===== src/rtl/slurm16_memory_arbiter.sv =====
// Two-master (CPU priority, DMA starvation-protected) arbiter onto a single-port
// synchronous RAM with 1-cycle read latency and per-master read-data hold registers.
module slurm16_memory_arbiter #(
    parameter int BITS          = 16,
    parameter int ADDRESS_BITS  = 16,
    parameter int CPU_MAX_BURST = 4
) (
    input  logic                    CLK,
    input  logic                    RSTb,

    input  logic [ADDRESS_BITS-1:0] cpu_address,
    input  logic [BITS-1:0]         cpu_wr_data,
    input  logic                    cpu_valid,
    input  logic                    cpu_wr,
    output logic                    cpu_ready,
    output logic [BITS-1:0]         cpu_rd_data,

    input  logic [ADDRESS_BITS-1:0] dma_address,
    input  logic [BITS-1:0]         dma_wr_data,
    input  logic                    dma_valid,
    input  logic                    dma_wr,
    output logic                    dma_ready,
    output logic [BITS-1:0]         dma_rd_data,

    output logic [ADDRESS_BITS-1:0] mem_address,
    output logic [BITS-1:0]         mem_wr_data,
    output logic                    mem_wr_en,
    input  logic [BITS-1:0]         mem_rd_data
);

    localparam int CNT_W = (CPU_MAX_BURST < 1) ? 1 : $clog2(CPU_MAX_BURST + 1);
    localparam logic [CNT_W-1:0] MAX_CNT = CNT_W'(CPU_MAX_BURST);

    logic [CNT_W-1:0] starve_cnt;
    logic             dma_wins;
    logic             grant_cpu;
    logic             grant_dma;
    logic             rd_tag_cpu;
    logic             rd_tag_dma;
    logic [BITS-1:0]  cpu_hold;
    logic [BITS-1:0]  dma_hold;

    // A zero burst limit means the DMA wins every contested cycle.
    generate
        if (CPU_MAX_BURST == 0) begin : g_no_burst
            assign dma_wins = 1'b1;
        end else begin : g_burst
            assign dma_wins = (starve_cnt >= MAX_CNT);
        end
    endgenerate

    always_comb begin
        grant_dma = RSTb && dma_valid && (!cpu_valid || dma_wins);
        grant_cpu = RSTb && cpu_valid && !(dma_valid && dma_wins);
    end

    assign cpu_ready   = grant_cpu;
    assign dma_ready   = grant_dma;
    assign mem_address = grant_dma ? dma_address : cpu_address;
    assign mem_wr_data = grant_dma ? dma_wr_data : cpu_wr_data;
    assign mem_wr_en   = (grant_cpu && cpu_wr) || (grant_dma && dma_wr);

    // Read return stage: the tag marks whose data the RAM presents this cycle.
    assign cpu_rd_data = rd_tag_cpu ? mem_rd_data : cpu_hold;
    assign dma_rd_data = rd_tag_dma ? mem_rd_data : dma_hold;

    always_ff @(posedge CLK) begin
        if (!RSTb) begin
            starve_cnt <= '0;
            rd_tag_cpu <= 1'b0;
            rd_tag_dma <= 1'b0;
            cpu_hold   <= '0;
            dma_hold   <= '0;
        end else begin
            if (grant_cpu && dma_valid) begin
                if (starve_cnt < MAX_CNT)
                    starve_cnt <= starve_cnt + CNT_W'(1);
            end else begin
                starve_cnt <= '0;
            end
            rd_tag_cpu <= grant_cpu && !cpu_wr;
            rd_tag_dma <= grant_dma && !dma_wr;
            if (rd_tag_cpu)
                cpu_hold <= mem_rd_data;
            if (rd_tag_dma)
                dma_hold <= mem_rd_data;
        end
    end

endmodule

===== config.mk =====
export PLATFORM = asap7
export DESIGN_NAME = slurm16_memory_arbiter
export DESIGN_NICKNAME = d
export VERILOG_FILES = /design/src/rtl/slurm16_memory_arbiter.sv
export SDC_FILE = /design/constraint.sdc
export NUM_CORES = 1
export LEC_CHECK = 0
export BUFFER_PORTS_ARGS = -buffer_cell BUFx2_ASAP7_75t_R
export CAP_MARGIN = 20
export CORE_ASPECT_RATIO = 1.1
export CORE_MARGIN = 1
export CORE_UTILIZATION = 35
export CORNER = TC
export CTS_BUF_LIST = BUFx8_ASAP7_75t_R
export DETAILED_ROUTE_END_ITERATION = 12
export PLACE_DENSITY = 0.81
export SLEW_MARGIN = 20
export SYNTH_ARGS = -nofsm -noshare
export SYNTH_HDL_FRONTEND = slang
export SYNTH_SLANG_ARGS = --single-unit

===== constraint.sdc =====
# times in ps, capacitances in fF
create_clock -name CLK -period 210 [get_ports CLK]
set_clock_uncertainty 20 [all_clocks]
set_input_delay 21 -clock CLK [delete_from_list [all_inputs] [get_ports CLK]]
set_output_delay 21 -clock CLK [all_outputs]
set_load 0.5 [all_outputs]

; ---- After elaboration in Yosys (flattened, before gate mapping)
; Cells that the tools add are included.
[classes]
mux = 4
n_reduce_logical = 17
add_sub_neg = 1
magnitude_cmp = 2
[op_table]
columns = cell, n
row1 = $mux W16, 4
row2 = $logic_and A1 B1 Y1, 10
row3 = $logic_not A1 Y1, 4
row4 = $add A3 B1 Y3 const B, 1
row5 = $ge A3 B3 Y1 const B, 1
row6 = $lt A3 B3 Y1 const B, 1
row7 = $logic_or A1 B1 Y1, 2
row8 = $reduce_and A2 Y1, 1
[totals]
inputBits = 86
ff_bits = 37
output_inout_bits = 67

; ---- Logic depth before layout (Yosys ltp)
; Gate-level depths: netlist (run 1).
[logic_depth]
ltp_word = 6
depth_mapped = 5
depth_no_buf = 3

; ---- Worst setup path after synthesis (run 1)
; No wires, ideal clock.
[synth_timing]
path_type = register -> output
from = reg starve_cnt[2]
to = out mem_address[11]
slack_ps = -7.5
path_stages_with_launch = 5
path_buffers = 1
arrival_time_ps = 176.5
cell_sequence = DFFHQNx1 NAND2x2 BUFx2 AND3x1 AO21x2
[synth_between]
elab_chain_cells = 4
[synth_lines]
columns = item, line_no
row1 = from (decl), 34  ; logic [CNT_W-1:0] starve_cnt;
row2 = from (signal assigned), 77  ; starve_cnt <= starve_cnt + CNT_W'(1);
row3 = $ge A3 B3 Y1, 48  ; assign dma_wins = (starve_cnt >= MAX_CNT);
row4 = $logic_or A1 B1 Y1, 53  ; grant_dma = RSTb && dma_valid && (!cpu_valid || dma_wins);
row5 = $logic_and A1 B1 Y1, 53
row6 = $mux W16, 59  ; assign mem_address = grant_dma ? dma_address : cpu_address;
row7 = to (decl), 25  ; output logic [ADDRESS_BITS-1:0] mem_address,
; No other way between the ends.

; ---- Worst setup path in the final report (run 1)
[layout_timing]
from = reg starve_cnt[2]
to = out mem_wr_en
[layout_between]
elab_chain_cells = 6
word_cells_on_any_way = 9
classes_between = order compare (1) / reduce/logical (8)
[layout_lines]
columns = item, line_no
row1 = $ge A3 B3 Y1 *, 48
row2 = $logic_and A1 B1 Y1, 54  ; grant_cpu = RSTb && cpu_valid && !(dma_valid && dma_wins);
row3 = $logic_not A1 Y1, 54
row4 = $logic_and A1 B1 Y1, 54
row5 = $logic_and A1 B1 Y1, 61  ; assign mem_wr_en = (grant_cpu && cpu_wr) || (grant_dma && dma_wr);
row6 = $logic_or A1 B1 Y1 *, 61
row7 = to (decl), 27  ; output logic mem_wr_en,
; Every way passes the cells marked *; elsewhere a longest branch is shown, timed or not.

==> impl_metrics.tcl, run 1 <==
set metrics [dict create \
    start_util_pct 36.4 \
    worst_hold_slack_ps 9.69 \
    yosys.area_share.xor_xnor_pct 0.500 \
    grt_max_degree 34 \
    rr_worst_depth 6 \
    hold_depth 5 \
    io_pins 153 \
    wire_per_inst_um 1.94 \
    reg2reg_slack_ps 2 \
    hold_violations 0 \
    layout-drive-gt1-share_pct 81.2 \
    cp_max_fo 12 \
    hp-start "cpu_wr" \
    path_class "reg -> out" \
    worst_slack_ps -62.4 \
    core_um2 88.2 \
    slew_viol_final 0 \
    slowest_stage "DFFHQNx1" \
    row_count 36 \
    leakage_nw 65.0 \
    vias 3265 \
    critPathRequiredTime_ps 169 \
    start_kind "register" \
    netlist_area_um2 32.1 \
    n_fill_cell 388 \
    die_w_um 11.1 \
    ant_nets 0 \
    finalCriticalPeriod_ps 272 \
    hold_path_end "rd_tag_cpu" \
    fmax_ghz 3.67 \
    setup_viol 67 \
    maxSlewHeadroom_pct 71.9 \
    place_ws_ps -15.0 \
    grt_usage_pct 9.26 \
    synth_cell_types 17 \
    clock_latency_ps 47 \
    grt_pass1_wl_um 1620 \
    syn_to_final_growth_pct 71.0 \
    synth_comb_area_leader "simple AND/OR/NAND/NOR gates" \
    synth-adder-area-share_pct 0 \
    rsz0062_at_grt "yes" \
    final_cell_mix "110 x BUFx2, 79 x BUFx3, 37 x DFFHQNx1" \
    outcome "complete, but fails checks" \
    synth_area_per_cell_um2 0.120 \
    path_cells "NAND2x2 > BUFx6f > AND3x1 > OA21x2 > BUFx3" \
    dp_hpwl_um 671 \
    clock_sinks 37 \
    arrival_ps 231 \
    dieArea_um2 134 \
    max_stage_delay_ps 62 \
    cts_tree "done" \
    hold_path.class "in -> reg" \
    min_period_over_period_pct 130 \
    via_per_inst 6.11 \
    finalNetCount 547 \
    tightestPinTransition_ps 90.0 \
    grt_pass1_vias 3254 \
    synth_compound_area_share_pct 21.2 \
    drt-initial-drc-count 35 \
    diodes 0 \
    syn_nets 354 \
    clock-root-buffer "BUFx8" \
    r2r_start "starve_cnt[2]" \
    synth-simple-area-share_pct 38.3 \
    ys_ff_latch 37 \
    drtPass1Iterations 4 \
    fp.dieH_um 12.0 \
    drv_cap 0 \
    cts_max_level 2 \
    ys_seq_area_share_pct 33.6 \
    drc 0 \
    grt_overflow 0 \
    yosysWarnings 1 \
    mostFrequentLayoutCell "BUFx2" \
    reg2reg_to "rd_tag_dma" \
    io_buffers 152 \
    worst_setup_path_end_kind "output port" \
    pwr_density_cell_nw_per_um2 9820 \
    syn_inst 268 \
    drt_wl_total_um 1030 \
    routabilityCongestion 0.609 \
    clockBufferDepth 2 \
    vdd.ir_drop.worst_mv 4.45 \
    violations "negative setup slack" \
    fin_util_pct 62.2 \
    clk_pin_slew_ps 15 \
    cts-buffers-inserted 5 \
]
## stage by stage
stage	instances	cell area [um^2]	setup TNS, ps	total power, mW
after detailed placement	484	45.0	-352	0.350
final	534	54.9	-3519	0.539
after global routing	534	54.9	-3970	0.553
after global placement	484	45.0	-313	0.349
after CTS	530	53.7	-3477	0.535
after floorplan	268	32.2	-42.8	0.291
## layout make-up
cell class	instances	area (um^2)	area share [%]
inverter	5	0.306	0.558
clock inverter	3	0.160	0.292
sequential	37	10.8	19.7
tap	72	2.10	3.83
timing repair buffer	206	18.0	32.8
clock buffer	5	0.875	1.59
multi-input combinational	206	22.6	41.3
## worst max-delay path: cells and delay by family, from the launching register on
family | cells | cell delay (ps)
simple gates | 2 | 55
flops | 1 | 62
compound gates | 1 | 21
buf+inv | 2 | 43
## Yosys cell counts
library cell | number | area (um^2)
AND3x1 | 33 | 2.89
BUFx2 | 11 | 0.802
OA211x2 | 2 | 0.233
NOR2x1 | 34 | 2.97
AND2x4 | 1 | 0.146
AO21x2 | 28 | 2.86
BUFx6f | 4 | 0.583
OR2x2 | 32 | 2.80
BUFx3 | 5 | 0.437
XOR2x2 | 1 | 0.160
NAND2x2 | 2 | 0.292
DFFHQNx1 | 37 | 10.8
AND4x1 | 3 | 0.306
INVx1 | 5 | 0.219
OA21x2 | 33 | 3.37
AO21x1 | 4 | 0.350
AND2x2 | 33 | 2.89
## logic make-up (layout without fill, tap and decap cells)
kind of cell,after synthesis,in the layout
flip-flops,37,37
AO/OA/AOI/OAI,67,67
buffers and inverters,25,219
XOR/XNOR,1,1
AND/OR/NAND/NOR,138,138
## routing by layer
metal | share of wire, % | vias up | routed length (um) | GRT usage, %
M7 | 0 | - | 0 | 0
M6 | 0 | 0 | 0 | 0
M5 | 3.2 | 0 | 33 | 2.44
M4 | 17 | 37 | 177 | 6.62
M3 | 47 | 278 | 484 | 18.6
M2 | 33 | 1678 | 339 | 17.6
M1 | - | 1272 | - | -
## sequential cells by signal, indices dropped and copies added, names as in the netlist
register / flops
starve_cnt: 3
rd_tag_dma: 1
dma_hold: 16
rd_tag_cpu: 1
cpu_hold: 16
## worst max-delay path by stage
stage                             start         endpoint  slack [ps]  cells after the start
after floorplan           starve_cnt[2]  mem_address[10]          -2                      4
after global placement    starve_cnt[2]        mem_wr_en         -14                      5
after detailed placement  starve_cnt[2]        mem_wr_en         -15                      5
after CTS                 starve_cnt[2]        mem_wr_en         -63                      5
after global routing      starve_cnt[2]        mem_wr_en         -72                      5
final                     starve_cnt[2]        mem_wr_en         -62                      5
## where the power goes
part           switching (mW)  total [mW]  internal [mW]
Combinational          0.0576       0.161          0.103
Clock                  0.0727       0.157         0.0843
Sequential            0.00409       0.221          0.217
## repair_timing
| item | in CTS | in global routing |
|---|---|---|
| pin swaps | 46 | 7 |
| endpoints found under the hold margin | 34 | 0 |
| setup endpoints to repair | 67 | 67 |
| hold buffers | 24 | 0 |
| resized for setup | 145 | 18 |
| setup buffers | 6 | 3 |
| gates cloned | 8 | 1 |
No activity file was read; power rests on OpenSTA's default activity.
==> inputs of run 2 (changes only) <==
ABC_AREA = 1   (was default)
CELL_PAD_IN_SITES_DETAIL_PLACEMENT = 0   (was default)
CELL_PAD_IN_SITES_GLOBAL_PLACEMENT = 1   (was default)
CORE_UTILIZATION = 31   (was 35)
PLACE_DENSITY = 0.92   (was 0.81)
SKIP_CTS_REPAIR_TIMING = 1   (was default)
==> run 2 against run 1 <==
Net effect: the flow still finishes with violations (negative setup slack); cell count up 2.8%; non-clock buffer count increased by 2; critical path depth stayed put; worst setup slack better by 8.6 ps; routed wire length down 6.3%; largest power group unchanged.
==> impl_metrics.tcl, run 2 <==
set metrics [dict create \
    outcome "complete, but fails checks" \
    violations "negative setup slack" \
    rsz0062_at_grt "yes" \
    synthArstFlopShare_pct 0 \
    n_fill_cell 488 \
    top_regs "cpu_hold (16), dma_hold (16), starve_cnt (3)" \
    dp_hpwl_um 710 \
    placed_area_um2 46.9 \
    finalCriticalPeriod_ps 264 \
    yosys.area_share.xor_xnor_pct 0 \
    hold_depth 3 \
    hold_path.class "in -> reg" \
    multi_input_area_um2 21.0 \
    cp_max_fo 12 \
    cts_max_level 2 \
    row_count 40 \
    vdd.ir_drop.worst_mv 6.40 \
    synth_comb_area_leader "compound AO/OA/AOI/OAI gates" \
    syn_inst 274 \
    synth_area_leaders "DFFHQNx1 32%, OAI21x1 22%, AOI21x1 11%, NOR2x1 9.5%, AND2x2 8.2%" \
    drt-initial-drc-count 26 \
    arrival_ps 223 \
    worst_setup_path_end_kind "output port" \
    synth_cell_types 16 \
    syn_nets 360 \
    tns_ps -2987 \
    dieArea_um2 156 \
    final_cell_mix "113 x BUFx2, 78 x BUFx3, 65 x OAI21x1" \
    seqCellArea_um2 10.8 \
    ys_seq_area_share_pct 31.6 \
    maxSlewHeadroom_pct 72.0 \
    grt_usage_pct 6.61 \
    postLayoutCellArea_um2 54.8 \
    clockBufferDepth 2 \
    drt_wl_total_um 969 \
    start_util_pct 31.8 \
    leakage_nw 54.1 \
    synthFlopType "DFFHQNx1" \
    critPathRequiredTime_ps 169 \
    tightestPinTransition_ps 89.5 \
    path_class "reg -> out" \
    pwr_density_cell_nw_per_um2 10300 \
    slew_viol_final 0 \
    mostFrequentLayoutCell "BUFx2" \
    cts_tree "done" \
    fmax_ghz 3.79 \
    via_per_inst 5.54 \
    drtPass1Iterations 3 \
    die_w_um 12.0 \
    yosysWarnings 1 \
    worst_slack_ps -53.8 \
    synth-adder-area-share_pct 0 \
    hold_violations 0 \
    synth-simple-area-share_pct 22.8 \
    diodes 0 \
    routabilityCongestion 0.598 \
    reg2reg_slack_ps -4 \
    fp.dieH_um 13.0 \
    grt_pass1_wl_um 1350 \
    synth_compound_area_share_pct 33.2 \
    hp-start "RSTb" \
    netlist_area_um2 34.1 \
    io_pins 153 \
    setup_viol 70 \
    drv_cap 0 \
    vias 3041 \
    synth_most_common_cell "OAI21x1" \
    yosysTopAreaCell "DFFHQNx1" \
    reg2reg_to "dma_hold[15]" \
    synth_area_per_cell_um2 0.125 \
    wire_per_inst_um 1.77 \
    hold_path_end "starve_cnt[0]" \
    crit_path_start "starve_cnt[2]" \
    finalNetCount 554 \
    clock_sinks 37 \
    clock-root-buffer "BUFx8" \
    layout-drive-gt1-share_pct 59.9 \
    core_um2 107 \
    grt_overflow 0 \
    synth_common_cells "65 x OAI21x1, 37 x DFFHQNx1, 37 x NOR2x1" \
    rr_worst_depth 6 \
    io_buffers 152 \
    grt_max_degree 33 \
    yosys.area.top_type_share_pct 31.6 \
    grt_pass1_vias 2955 \
    syn_to_final_growth_pct 60.7 \
    ys_ff_latch 37 \
    drc 0 \
    cts-buffers-inserted 5 \
    clk_pin_slew_ps 15 \
    clock_latency_ps 47 \
    start_kind "register" \
    min_period_over_period_pct 126 \
    ant_nets 0 \
    r2r_start "rd_tag_dma" \
]
## run 2: layer usage
layer  vias up  wire length, um  global-route usage, %
M1        1253                -                      -
M2        1506              323                   12.6
M3         242              442                   11.7
M4          40              168                   6.74
M5           0               35                   1.77
M6           0                0                      0
M7           -                0                      0
## run 2: kinds of logic (layout without fill, tap and decap cells)
family | count (synthesis) | count (layout)
AOI/OAI and AO/OA | 97 | 97
buffers and inverters | 56 | 251
DFF | 37 | 37
and+or+nand+nor | 84 | 84
## run 2: metrics by stage
stage / utilization (%) / instances / total power [mW] / setup slack (ps) / hold WS (ps)
floorplan: - / 274 / 0.311 / 7.53 / -1.59
global route: 51.1 / 549 / 0.585 / -62.8 / 0.605
CTS: 44.7 / 510 / 0.535 / -54.7 / -32.5
global placement: 43.7 / 502 / 0.380 / 1.32 / 18.6
detailed placement: 43.7 / 502 / 0.381 / -0.829 / 19.5
finish: 51.1 / 549 / 0.566 / -53.8 / 0.573
## run 2: worst max path at each step
stage / to / slack (ps)
after detailed placement: mem_wr_data[10] / -0.8
after floorplan: mem_address[0] / 8
final: mem_wr_data[13] / -54
after CTS: mem_wr_data[14] / -55
after global placement: mem_wr_data[14] / 1
after global routing: mem_wr_data[13] / -63
## run 2: cell type report
type | instances | share of cell area [%]
clock inverters | 3 | 0.293
flip-flops and latches | 37 | 19.7
clock buffers | 5 | 1.60
well taps | 80 | 4.26
repair buffers | 208 | 33.1
inverters | 35 | 2.87
multi-input cells | 181 | 38.2
## run 2: worst max-delay path, stage by stage, from the launching register on
cell and delay (ps):
DFFHQNx1 62, NAND2x1 28, NAND2x2 20, BUFx6f 29
OAI21x1 14, BUFx2 19
## run 2: power by group
group,switching (mW),internal [mW]
Clock,0.0725,0.0843
Sequential,0.00461,0.221
Combinational,0.0824,0.101
